### src/rtl/portb_pkg.sv
// Shared op codes, default register map, FSM state type and the
// read-modify-write helper for the PORTB controller.
package portb_pkg;

  localparam logic [1:0] OP_WRITE  = 2'b00;
  localparam logic [1:0] OP_SET    = 2'b01;
  localparam logic [1:0] OP_CLEAR  = 2'b10;
  localparam logic [1:0] OP_TOGGLE = 2'b11;

  localparam logic [7:0] DEF_ADDR_PINB  = 8'h23;
  localparam logic [7:0] DEF_ADDR_DDRB  = 8'h24;
  localparam logic [7:0] DEF_ADDR_PORTB = 8'h25;

  typedef enum logic [1:0] {
    IDLE   = 2'b00,
    GRANT  = 2'b01,
    COMMIT = 2'b10
  } state_t;

  typedef enum logic {
    GNT_CPU = 1'b0,
    GNT_TMR = 1'b1
  } grant_t;

  function automatic logic [7:0] apply_op(input logic [1:0] op,
                                          input logic [7:0] cur,
                                          input logic [7:0] mask);
    logic [7:0] res;
    case (op)
      OP_WRITE:  res = mask;
      OP_SET:    res = cur | mask;
      OP_CLEAR:  res = cur & ~mask;
      OP_TOGGLE: res = cur ^ mask;
      default:   res = cur;
    endcase
    return res;
  endfunction

endpackage

### src/rtl/portb_sync2.sv
// Eight-bit two-flop synchronizer for the asynchronous PINB pin levels.
module portb_sync2 (
  input  logic       clock,
  input  logic       reset,
  input  logic [7:0] d,
  output logic [7:0] q
);

  logic [7:0] meta;

  // two-stage capture; the first stage may go metastable
  always_ff @(posedge clock or posedge reset) begin
    if (reset) begin
      meta <= 8'h00;
      q    <= 8'h00;
    end else begin
      meta <= d;
      q    <= meta;
    end
  end

endmodule

### src/rtl/portb_ctrl.sv
// PORTB register block arbitrating a CPU bus and a timer toggle source
// through a three-state IDLE/GRANT/COMMIT transaction engine.
module portb_ctrl
  import portb_pkg::*;
#(
  parameter logic [7:0] ADDR_PINB  = DEF_ADDR_PINB,
  parameter logic [7:0] ADDR_DDRB  = DEF_ADDR_DDRB,
  parameter logic [7:0] ADDR_PORTB = DEF_ADDR_PORTB
) (
  input  logic       clock,
  input  logic       reset,
  input  logic       cpu_req,
  input  logic       cpu_we,
  input  logic [7:0] cpu_addr,
  input  logic [1:0] cpu_op,
  input  logic [7:0] cpu_wdata,
  output logic       cpu_ack,
  output logic [7:0] cpu_rdata,
  input  logic       tmr_req,
  input  logic [7:0] tmr_mask,
  output logic       tmr_ack,
  input  logic [7:0] pinb_in,
  output logic       PORTB_write_en,
  output logic [7:0] PORTB_data,
  output logic [7:0] ddrb
);

  state_t     state;
  state_t     state_next;
  grant_t     last_grant;
  grant_t     grant;
  grant_t     pick;

  logic       txn_we;
  logic [7:0] txn_addr;
  logic [1:0] txn_op;
  logic [7:0] txn_wdata;
  logic [7:0] txn_mask;

  logic [7:0] shadow;
  logic [7:0] pinb_sync;
  logic [7:0] new_shadow;
  logic [7:0] new_ddrb;
  logic [7:0] rd_val;
  logic       do_strobe;

  portb_sync2 u_sync (
    .clock (clock),
    .reset (reset),
    .d     (pinb_in),
    .q     (pinb_sync)
  );

  // state register
  always_ff @(posedge clock or posedge reset) begin
    if (reset) begin
      state <= IDLE;
    end else begin
      state <= state_next;
    end
  end

  // next-state: every transaction takes exactly three cycles
  always_comb begin
    state_next = state;
    case (state)
      IDLE: begin
        if (cpu_req || tmr_req) begin
          state_next = GRANT;
        end else begin
          state_next = IDLE;
        end
      end
      GRANT:   state_next = COMMIT;
      COMMIT:  state_next = IDLE;
      default: state_next = IDLE;
    endcase
  end

  // arbitration; a tie goes to whichever side did not win last time
  always_comb begin
    pick = GNT_CPU;
    if (cpu_req && tmr_req) begin
      if (last_grant == GNT_TMR) begin
        pick = GNT_CPU;
      end else begin
        pick = GNT_TMR;
      end
    end else if (tmr_req) begin
      pick = GNT_TMR;
    end else begin
      pick = GNT_CPU;
    end
  end

  // latch winner and request fields so later input changes are ignored
  always_ff @(posedge clock or posedge reset) begin
    if (reset) begin
      last_grant <= GNT_TMR;
      grant      <= GNT_CPU;
      txn_we     <= 1'b0;
      txn_addr   <= 8'h00;
      txn_op     <= 2'b00;
      txn_wdata  <= 8'h00;
      txn_mask   <= 8'h00;
    end else if (state == IDLE && (cpu_req || tmr_req)) begin
      last_grant <= pick;
      grant      <= pick;
      txn_we     <= cpu_we;
      txn_addr   <= cpu_addr;
      txn_op     <= cpu_op;
      txn_wdata  <= cpu_wdata;
      txn_mask   <= tmr_mask;
    end else begin
      last_grant <= last_grant;
      grant      <= grant;
    end
  end

  // transaction decode evaluated while in GRANT
  always_comb begin
    new_shadow = shadow;
    new_ddrb   = ddrb;
    rd_val     = 8'h00;
    do_strobe  = 1'b0;
    if (grant == GNT_TMR) begin
      new_shadow = shadow ^ txn_mask;
      do_strobe  = 1'b1;
    end else if (txn_we) begin
      if (txn_addr == ADDR_PORTB) begin
        new_shadow = apply_op(txn_op, shadow, txn_wdata);
        do_strobe  = 1'b1;
      end else if (txn_addr == ADDR_DDRB) begin
        new_ddrb = apply_op(txn_op, ddrb, txn_wdata);
      end else if (txn_addr == ADDR_PINB) begin
        // PINB writes always toggle, whatever op the CPU asked for
        new_shadow = shadow ^ txn_wdata;
        do_strobe  = 1'b1;
      end else begin
        new_shadow = shadow;
      end
    end else begin
      if (txn_addr == ADDR_PORTB) begin
        rd_val = shadow;
      end else if (txn_addr == ADDR_DDRB) begin
        rd_val = ddrb;
      end else if (txn_addr == ADDR_PINB) begin
        rd_val = pinb_sync;
      end else begin
        rd_val = 8'h00;
      end
    end
  end

  // commit: state and all outputs registered on the GRANT->COMMIT edge
  always_ff @(posedge clock or posedge reset) begin
    if (reset) begin
      shadow         <= 8'h00;
      ddrb           <= 8'h00;
      cpu_ack        <= 1'b0;
      tmr_ack        <= 1'b0;
      cpu_rdata      <= 8'h00;
      PORTB_write_en <= 1'b0;
      PORTB_data     <= 8'h00;
    end else if (state == GRANT) begin
      shadow         <= new_shadow;
      ddrb           <= new_ddrb;
      cpu_ack        <= (grant == GNT_CPU);
      tmr_ack        <= (grant == GNT_TMR);
      cpu_rdata      <= (grant == GNT_CPU) ? rd_val : 8'h00;
      PORTB_write_en <= do_strobe;
      PORTB_data     <= do_strobe ? new_shadow : 8'h00;
    end else begin
      cpu_ack        <= 1'b0;
      tmr_ack        <= 1'b0;
      cpu_rdata      <= 8'h00;
      PORTB_write_en <= 1'b0;
      PORTB_data     <= 8'h00;
    end
  end

endmodule

### config.mk
export PLATFORM = ihp-sg13g2
export DESIGN_NAME = portb_ctrl
export DESIGN_NICKNAME = d
export VERILOG_FILES = /design/src/rtl/portb_pkg.sv /design/src/rtl/portb_sync2.sv /design/src/rtl/portb_ctrl.sv
export SDC_FILE = /design/constraint.sdc
export NUM_CORES = 1
export LEC_CHECK = 0
export ABC_AREA = 1
export BUFFER_PORTS_ARGS = -buffer_cell sg13g2_buf_4
export CAP_MARGIN = 15
export CORE_MARGIN = 17
export CORE_UTILIZATION = 55
export DETAILED_ROUTE_END_ITERATION = 8
export GPL_ROUTABILITY_DRIVEN = 0
export GPL_TIMING_DRIVEN = 1
export PLACE_DENSITY_LB_ADDON = 0.05
export SLEW_MARGIN = 20
export SYNTH_ARGS = -nofsm -noshare
export SYNTH_HDL_FRONTEND = slang
export SYNTH_HIERARCHICAL = 1
export SYNTH_SLANG_ARGS = --single-unit
export TNS_END_PERCENT = 50
### constraint.sdc
create_clock -name clock -period 2.3 [get_ports clock]
set_input_delay 0.115 -clock clock [delete_from_list [all_inputs] [get_ports clock]]
set_output_delay 0.115 -clock clock [all_outputs]
set_load 0.05 [all_outputs]
## Word level (Yosys, flattened, before mapping)

Cells that the tools add are included.

| cells by class | value |
|---|---|
| multiplexer cells | 28 |
| reductions and logical operators | 6 |
| bitwise gates (word level) | 10 |
| equality and inequality tests | 7 |

Operators by type and width:

| kind | count |
|---|---|
| $mux W8 | 13 |
| $pmux W8 S4 | 2 |
| $eq A8 B6 Y1 const B | 3 |
| $xor A8 B8 Y8 | 3 |
| $and A8 B8 Y8 | 2 |
| $or A8 B8 Y8 | 2 |
| $mux W1 | 12 |
| $not A8 Y8 | 1 |
| $reduce_and A5 Y1 | 1 |
| $eq A2 B1 Y1 const B | 2 |
| $eq A2 B2 Y1 const B | 2 |
| $logic_not A2 Y1 | 2 |
| $pmux W2 S2 | 1 |
| $logic_and A1 B1 Y1 | 2 |
| $not A1 Y1 | 2 |
| $logic_or A1 B1 Y1 | 1 |

| word-level totals | value |
|---|---|
| register bits | 82 |
| logic and storage cells | 68 |

## Logic depth before layout (Yosys ltp)

Gate-level depths: netlist of the first run.

| logic depth | value |
|---|---|
| depth after elaboration | 8 |
| depth in mapped cells | 13 |
| depth with buffers taken out | 12 |

## Hierarchy

Netlist of the first run, hierarchy kept.

By module, submodules not included:

| module | cells an instance | area an instance (um^2) | instances |
|---|---|---|---|
| portb_ctrl | 395 | 6217.6 | 1 |
| portb_sync2 | 17 | 791.1 | 1 |

## Least setup slack after synthesis of the first run

Ideal clock, no wire load.

| path | value |
|---|---|
| path kind | register to register |
| start | register txn_addr[2] |
| end | register ddrb[7] |
| setup time | 0.127 ns |
| stages on the path, launching flop included | 11 |
| path slack | 1.221 ns |
| buffers on the path | 3 |
| arrival | 0.952 ns |
| path through | dfrbpq_1 -> inv_2 -> nor3_2 -> nor2b_2 -> and2_1 -> buf_8 -> and3_1 -> buf_8 -> buf_8 -> nand2_1 -> o21ai_1 |

| on the way | value |
|---|---|
| word-level cells in the longest chain between the ends | 3 |
| elaborated cells between the ends (all ways) | 4 |
| classes of those cells | eq/ne: 2; bitwise: 1; reduce/logical: 1 |

Ends and longest elaborated chain:

| item | line | text |
|---|---|---|
| from (decl) | portb_ctrl.sv:35 | `logic [7:0] txn_addr;` |
| from (signal assigned) | portb_ctrl.sv:110 | `txn_addr <= cpu_addr;` |
| $eq A8 B6 Y1 | portb_ctrl.sv:130 | `if (txn_addr == ADDR_PORTB) begin` |
| $not A1 Y1 (no line) | - |  |
| $reduce_and A5 Y1 (no line) (*) | - |  |
| to (signal assigned) | portb_ctrl.sv:167 | `ddrb <= new_ddrb;` |
| to (decl) | portb_ctrl.sv:25 | `output logic [7:0] ddrb` |

Mark *: on every way between the ends. The rest lies on a longest branch, timed or not.
A chain may end at the register's enable or synchronous reset.

## Worst setup path in the final report of the first run

| path | value |
|---|---|
| start | register txn_addr[0] |
| end | register shadow[2] |

| on the way | value |
|---|---|
| word-level cells in the longest chain between the ends | 6 |
| elaborated cells between the ends (all ways) | 8 |
| classes of those cells | eq/ne: 3; mux: 5 |

Ends and longest elaborated chain:

| item | line | text |
|---|---|---|
| $eq A8 B6 Y1 | portb_ctrl.sv:135 | `end else if (txn_addr == ADDR_PINB) begin` |
| $mux W8 | portb_ctrl.sv:135 |  |
| $mux W8 | portb_ctrl.sv:133 | `end else if (txn_addr == ADDR_DDRB) begin` |
| $mux W8 (*) | portb_ctrl.sv:130 |  |
| $mux W8 (*) | portb_ctrl.sv:129 | `end else if (txn_we) begin` |
| $mux W8 (*) | portb_ctrl.sv:126 | `if (grant == GNT_TMR) begin` |
| to (signal assigned) | portb_ctrl.sv:166 | `shadow <= new_shadow;` |
| to (decl) | portb_ctrl.sv:40 | `logic [7:0] shadow;` |

Marks and branches as above.

==> impl_metrics.toml, run 1 <==
[worst_setup_path]
crit-reg2reg-launch = "txn_addr[0]$_DFFE_PP0P_"
cp-startpoint = "txn_addr[0]$_DFFE_PP0P_"
cp-end-kind = "flop"
path_class = "reg -> reg"
cp_max_fo = 8
rrSetupSlack_ps = 830
critical_path.cell_chain = "nand2_1 > inv_1 > nand2_1 > nor2_2 > buf_1 > buf_1 > nand2_1 > nand2_1 > nand3_1 > nand2_1 > nand2_1 > nand2_1 > nand2_1 > nand2_1"
required_ps = 2510
slowest_stage = "dfrbpq_1"
cpMostUsedCell = "nand2_1"
cpPeakStageDelay_ps = 230
arrival_ps = 1690
worstSetupStartpointType = "flop"

[logic_synthesis]
ys_top_cells_by_area = "dfrbpq_1 (57%), nand2_1 (9.9%), a21oi_1 (9.7%)"
yosysUniqueCellTypes = 26
syn-mean-instance-area_um2 = 17.0
synth_ff_type = "dfrbpq_1"
synthesis.nets = 451
synth_area_um2 = 7010
synth-seq-cells = 82
yosysMostFrequentCell = "nand2_1"
synth_top_area_share_pct = 57.3
synth_top_area_cell = "dfrbpq_1"
yosys_warnings = 4
seq_area_frac_synth_pct = 57.3
synthTopCellsByCount = "nand2_1 (96), dfrbpq_1 (82), a21oi_1 (75), inv_1 (28), nor2_1 (27)"
netlist_instances = 412

[clock_tree]
clock_latency_ps = 330
cts_tree = "done"
htreeDepth = 4
cts.repair.resized = 0
clk_pin_slew_ps = 30
cts_buffers = 17
cts_root_buf = "buf_4"
clockBufferDepth = 2
clock-sinks = 82

[detailed_routing]
via_per_inst = 5.82
drt-total-wl_um = 12800
dr.pass1.iters = 4
drt_iter0_drc = 245
postRouteAntennaNets = 0
dr_wl_metal4_um = 744
route.vias.total = 3264
wl_metal2_um = 6840
drc_errors = 0
wl_metal3_um = 5210
wl_per_cell_um = 22.8

[placement]
place_area_um2 = 7960
place_hpwl_um = 9810
numPlacedInstances = 493
port_buffers = 65

[floorplanning]
rows = 29
initial_core_util_pct = 56.9
die_y_um = 147
die-area_um2 = 21600
ios = 66
fp.dieW_um = 147
tapCellCount = 0
core-area_um2 = 12300

[timing]
finalCritPeriodShare_pct = 64.0
hold_slack_ps = 23.5
relSlewSlack_pct = 89.8
skew_ps = 4.75
setup_violations = 0
setup_tns_ps = 0
tightest_slew_ps = 257
max_freq_mhz = 679
hold_viol_final = 0
drv_fanout = 1
fin_crit_ps = 1470
drv_slew = 0
rsz0062_at_grt = "no"

[global_routing]
overflow = 0
grt_pass1_wl_um = 20700
track_usage_pct = 8.42
grt_pass1_vias = 3215
antenna_found_initial = 0
grt_max_degree = 17

[power_and_ir_drop]
power.density_nw_per_um2 = 566
vdd_ir_drop_max_uv = 7650
leakage_uw = 0.276

[status]
violations = "max-fanout violations"
outcome = "complete, but fails checks"

[cells_and_area]
drive_gt1_share_pct = 17.5
multi_input_area_um2 = 2570
fill_cells = 537
stdcell_count = 561
nets = 588
stdcell_area_um2 = 9030
seq_area_um2 = 4020
area_growth_syn_to_layout_pct = 28.9
n_antenna_cell = 0
final_core_util_pct = 73.4

[min_path]
hold_start = "cpu_req"
hold_class = "in -> reg"

[job]
maxCapViolCount = 0
## cell type report
| cell class | count | share of cell area (%) |
|---|---|---|
| clock buffer | 17 | 4.34 |
| clock inverter | 14 | 0.844 |
| inverter | 31 | 1.97 |
| multi-input combinational | 280 | 28.4 |
| sequential | 82 | 44.5 |
| timing repair buffer | 137 | 20.0 |
## registers in the layout, indices dropped and copies added, names as in the netlist, 2 cells and up
register,count
txn_addr,8
ddrb,8
u_sync/meta,8
shadow,8
state,2
txn_mask,8
txn_op,2
PORTB_data,8
cpu_rdata,8
txn_wdata,8
u_sync/q,8
## path summary, 6_finish.rpt
check                                                 to  depth (start not counted)
worst min register to register     u_sync/q[6]$_DFF_PP0_                          0
worst max register to register     shadow[2]$_DFFE_PP0P_                         14
worst max-delay path               shadow[2]$_DFFE_PP0P_                         14
min in group asynchronous        txn_mask[7]$_DFFE_PP0P_                          2
max in group asynchronous       txn_wdata[1]$_DFFE_PP0P_                          5
worst min-delay path              last_grant$_DFFE_PP1P_                          4
## layer usage
layer	share of wire, %	vias to the layer above	track usage [%]
Metal1	-	1720	-
Metal2	53	1430	22.5
Metal3	41	114	12.3
Metal4	5.8	0	0.107
Metal5	0	-	0
## repair_timing
action                    CTS  global route
hold endpoints to repair   36             0
hold buffers               37             0
setup buffers               0             0
## critical path, delay by kind of cell, from the launching register on
kind,cells,cell delay [ps]
AND/OR/NAND/NOR,11,750
buffers and inverters,3,380
flip-flops,1,230
## report_power, final
group	switching, uW	internal [uW]
clock network	368	542
registers	263	2510
logic	826	608
total	1460	3660
## per-stage QoR
step	setup slack [ps]	total power [uW]
after floorplan	823	3750
after global placement	936	4110
after detailed placement	876	4170
after CTS	861	5140
after global routing	701	5390
final	827	5120
## layout by cell type (no fill, tap or decap), drive strengths merged
cell type / n
nand2b: 3
o21ai: 18
inv: 45
mux2: 21
buf: 117
and3: 1
a21o: 1
and2: 1
nor2b: 3
dlygate4sd3: 37
nand3: 16
a21oi: 75
dfrbpq: 82
nor3: 3
nand2: 99
nor2: 31
a22oi: 8
## cell families after synthesis
group	share of synthesized area, %
and+or+nand+nor	17.7
AOI/OAI and AO/OA	13.5
DFF	57.3
muxes	5.44
buffers and inverters	6.08
Note: power is estimated with default switching activity, not from simulation.
==> run 2, diff against run 1 <==
- clock period: 2.3 -> 1.5 ns (I/O delays scaled with it)
==> run 2 against run 1 <==
Sequential power up 54%. Die area unchanged. Sequential share of layout area down 0.35 points. Critical endpoint unchanged. Global-route usage up 0.30 points. Via count up 1.4%. The run still ends with max-fanout violations unresolved. Fmax up 10%. Largest power group unchanged. Sequential cell count unchanged. Final cell count up 1.1%.
==> impl_metrics.toml, run 2 (synthesis gave the netlist of run 1 again) <==
[status]
outcome = "complete, but fails checks"
violations = "max-fanout violations"

[worst_setup_path]
crit-reg2reg-launch = "txn_addr[0]$_DFFE_PP0P_"
required_ps = 1710
r2r_end = "shadow[2]$_DFFE_PP0P_"
arrival_ps = 1540
cp-end-kind = "flop"
worstSetupStartpointType = "flop"
path_class = "reg -> reg"
cp-startpoint = "txn_addr[0]$_DFFE_PP0P_"
worst-r2r-cell-count = 13
cp-endpoint = "shadow[2]$_DFFE_PP0P_"
rrSetupSlack_ps = 170
cp_max_fo = 8

[cells_and_area]
area_growth_syn_to_layout_pct = 29.9
nets = 594
stdcell_area_um2 = 9100
mostFrequentLayoutCells = "nand2_1 (96), dfrbpq_1 (82), a21oi_1 (75), buf_4 (68), inv_1 (42)"
fill_cells = 532
layout_commonest_cell = "nand2_1"
seq_area_um2 = 4020
multi_input_area_um2 = 2570
drive_gt1_share_pct = 18.0
n_antenna_cell = 0

[timing]
setup_violations = 0
relSlewSlack_pct = 89.3
drv_slew = 0
rsz0062_at_grt = "no"
max_freq_mhz = 749
drv_fanout = 1
fin_crit_ps = 1330
setup_tns_ps = 0
skew_ps = 7.93
tightest_slew_ps = 269
finalCritPeriodShare_pct = 89.0
hold_viol_final = 0

[power_and_ir_drop]
p_sw_share_pct = 28.5
p_int_uw = 5640
vdd_ir_drop_max_uv = 23800
p_clk_share_pct = 17.8
leakage_uw = 0.273
comb_power_share_pct = 28.2
power.density_nw_per_um2 = 867
p_switching_uw = 2250
seqPwrFrac_pct = 54.0

[floorplanning]
initial_core_util_pct = 56.9
core-area_um2 = 12300
rows = 29
die_y_um = 147
die-area_um2 = 21600
tapCellCount = 0
fp.dieW_um = 147
ios = 66

[placement]
place_hpwl_um = 9960
port_buffers = 65
place_area_um2 = 8020

[detailed_routing]
postRouteAntennaNets = 0
via_per_inst = 5.84
drt-total-wl_um = 13200
route.vias.total = 3310
wl_per_cell_um = 23.2
drt_iter0_drc = 187
drc_errors = 0
dr.pass1.iters = 5

[min_path]
hold_class = "in -> reg"

[global_routing]
grt_max_degree = 17
track_usage_pct = 8.72
grt_pass1_vias = 3276
antenna_found_initial = 0
grt_pass1_wl_um = 21400
overflow = 0

[clock_tree]
clock_latency_ps = 330
clockBufferDepth = 2
cts.repair.resized = 0
clock-sinks = 82
cts_tree = "done"
cts_buffers = 17
clk_pin_slew_ps = 30
htreeDepth = 4
cts_root_buf = "buf_4"
postCtsSetupBuffers = 0
ctsHoldBuffers = 38

[job]
maxCapViolCount = 0
==> run 2: per-stage QoR <==
stage,hold slack [ps],total power [uW],instances,utilization [%],worst slack [ps]
after global placement,167,6360,498,65.1,231
after detailed placement,167,6420,498,65.1,217
final,187,7890,567,73.9,165
after global routing,180,8340,567,73.9,5.84
after CTS,181,7910,567,73.9,196
after floorplan,107,5750,412,-,62.8
==> run 2: critical path: stages (launching register included) <==
cell      delay (ps)
dfrbpq_1         230
nand2_1           70
inv_1             40
nand2_1           60
nor2_2           160
buf_1            200
nand2_1           80
nand2_1           40
nand3_1           70
nand2_1           40
nand2_1           80
nand2_1           50
nand2_1           50
nand2_1           40
==> run 2: per-layer routing <==
metal	wire (um)	global-route usage, %	up-vias
Metal1	-	-	1737
Metal2	7020	22.7	1438
Metal3	5480	13.0	130
Metal4	651	0.385	5
Metal5	11	0	-
==> run 2: area by class of cell <==
class | instances | area share [%]
Clock buffer | 17 | 4.30
Multi-Input combinational cell | 280 | 28.2
Sequential cell | 82 | 44.1
Inverter | 31 | 1.95
Timing Repair Buffer | 143 | 20.6
Clock inverter | 14 | 0.837
==> run 2: power by group through the flow <==
stage	clock network, uW	logic [uW]	registers, uW
floorplan	0	1420	4330
global placement	0	2090	4270
detailed placement	0	2130	4290
CTS	1430	2220	4260
global route	1530	2480	4330
finish	1400	2230	4260
==> run 2: worst min path at each step <==
stage / from / endpoint / slack, ps / cells past startpoint
after global routing: pinb_in[0] / u_sync/meta[0]$_DFF_PP0_ / 180 / 2
after global placement: pinb_in[1] / u_sync/meta[1]$_DFF_PP0_ / 170 / 1
after CTS: cpu_req / txn_mask[4]$_DFFE_PP0P_ / 180 / 4
after detailed placement: pinb_in[4] / u_sync/meta[4]$_DFF_PP0_ / 170 / 1
after floorplan: pinb_in[0] / u_sync/meta[0]$_DFF_PP0_ / 110 / 0
final: cpu_req / txn_mask[4]$_DFFE_PP0P_ / 190 / 4
==> run 3, diff against run 2 <==
- CORE_UTILIZATION: 55 -> 45
- clock period: 1.5 -> 1.3 ns (I/O delays scaled with it)
==> run 3 against run 2 <==
The run still ends with max-fanout violations unresolved. Worst setup slack got worse by 56 ps. First-iteration DRC count down 3.2%. Worst hold slack lost 44 ps. Fmax is 12% higher. Via count rose by 0.21%. Sequential share of layout area decreased by 0.79 points. Largest cell class unchanged.
==> impl_metrics.toml, run 3 (synthesis gave the netlist of run 1 again) <==
[timing]
finalCritPeriodShare_pct = 91.6
drv_fanout = 1
tightest_slew_ps = 239
hold_viol_final = 0
max_freq_mhz = 840
setup_violations = 0
fin_crit_ps = 1190
rsz0062_at_grt = "no"
skew_ps = 9.00
drv_slew = 0
relSlewSlack_pct = 90.5
setup_tns_ps = 0

[global_routing]
antenna_found_initial = 0
track_usage_pct = 7.96
overflow = 0
grt_pass1_wl_um = 23200
grt_max_degree = 17
grt_pass1_vias = 3434

[detailed_routing]
wl_per_cell_um = 24.3
drt_iter0_drc = 181
dr.pass1.iters = 4
drc_errors = 0
wl_metal3_um = 5810
top_layer = "Metal4"
postRouteAntennaNets = 0
wl_metal2_um = 7740
dr_wl_metal4_um = 510
via_per_inst = 5.74
drt-total-wl_um = 14100
route.vias.total = 3317

[floorplanning]
fp.dieW_um = 159
die_y_um = 159
die-area_um2 = 25200
tapCellCount = 0
ios = 66
rows = 32
core-area_um2 = 15000
initial_core_util_pct = 46.6

[cells_and_area]
nets = 605
n_antenna_cell = 0
mostFrequentLayoutCells = "nand2_1 (96), dfrbpq_1 (81), a21oi_1 (75), buf_4 (68), inv_1 (41)"
area_growth_syn_to_layout_pct = 32.3
layout_commonest_cell = "nand2_1"
drive_gt1_share_pct = 19.4
fill_cells = 765
multi_input_area_um2 = 2570
seq_area_um2 = 4020
stdcell_count = 578

[power_and_ir_drop]
power.density_nw_per_um2 = 995
leakage_uw = 0.432
vdd_ir_drop_max_uv = 16700

[worst_setup_path]
crit-reg2reg-launch = "txn_op[0]$_DFFE_PP0P_"
arrival_ps = 1410
cp-end-kind = "flop"
r2r_end = "shadow[0]$_DFFE_PP0P_"
rrSetupSlack_ps = 110
worstSetupStartpointType = "flop"
path_class = "reg -> reg"
worst-r2r-cell-count = 10
required_ps = 1520
cp_max_fo = 7
cp-endpoint = "shadow[0]$_DFFE_PP0P_"
cp-startpoint = "txn_op[0]$_DFFE_PP0P_"

[placement]
place_hpwl_um = 10700
numPlacedInstances = 508
port_buffers = 65

[min_path]
hold_class = "in -> reg"

[clock_tree]
htreeDepth = 4
clk_pin_slew_ps = 30
clockBufferDepth = 2
clock_latency_ps = 340
clock-sinks = 82
cts_tree = "done"
cts_root_buf = "buf_4"
cts_buffers = 17

[status]
violations = "max-fanout violations"
outcome = "complete, but fails checks"

[job]
maxCapViolCount = 0
## run 3: changes by cell type in the layout (fill, tap and decap cells not counted)
cell      change
buf_1         +5
buf_8         +5
and3_1        -1
and3_2        +1
buf_2         +1
dfrbpq_1      -1
dfrbpq_2      +1
inv_1         -1
inv_2         +1
nor2_1        -1
nor2_2        +1
## run 3: layout make-up
cell class / instances / area share [%]
Multi-Input combinational cell: 280 / 27.7
Clock buffer: 17 / 4.23
Clock inverter: 14 / 0.822
Timing Repair Buffer: 154 / 22.0
Sequential cell: 82 / 43.3
Inverter: 31 / 1.94
## run 3: worst max-delay path, cell delays in order (launching register included)
cell      delay (ps)
dfrbpq_1         220
buf_1            180
buf_1            150
a21oi_1           80
nor2_1            90
a21oi_1           80
nand2_1           50
nand2_1           70
nand2_1           50
nand2_1           60
nand2_1           50
## run 3: repair_timing
item	4_1_cts	5_1_grt
setup buffers	0	1
endpoints found under the hold margin	40	0
hold buffers	38	0
resized for setup	0	10
endpoints found under the setup margin	0	14
## run 3: layer usage
| metal | track usage [%] | vias to the layer above |
|---|---|---|
| Metal3 | 11.8 | 101 |
| Metal2 | 21.0 | 1463 |
| Metal1 | - | 1753 |
| Metal5 | 0 | - |
| Metal4 | 0.160 | 0 |
## run 3: worst min-delay path by stage
stage,from,to,slack [ps],cells past startpoint
5_1_grt,pinb_in[0],u_sync/meta[0]$_DFF_PP0_,170,2
6_report,cpu_req,last_grant$_DFFE_PP1P_,140,4
3_5_place_dp,pinb_in[2],u_sync/meta[2]$_DFF_PP0_,160,1
4_1_cts,cpu_req,last_grant$_DFFE_PP1P_,150,4
2_1_floorplan,pinb_in[0],u_sync/meta[0]$_DFF_PP0_,100,0
3_3_place_gp,pinb_in[4],u_sync/meta[4]$_DFF_PP0_,160,1
## run 3: report_power, final
part           switching, uW  internal [uW]
logic                   1490           1150
clock network            697            961
registers                480           4440
## run 3: stage by stage
step / hold WS, ps / power (uW) / setup slack (ps) / utilization [%] / area [um^2]
after detailed placement: 157 / 7500 / 87.8 / 53.9 / 8110
after global routing: 168 / 9760 / 17.4 / 61.7 / 9280
final: 144 / 9220 / 109 / 61.7 / 9280
after global placement: 157 / 7440 / 132 / 53.9 / 8110
after floorplan: 97.2 / 6630 / 221 / - / 7010
after CTS: 145 / 9250 / 66.7 / 61.1 / 9200
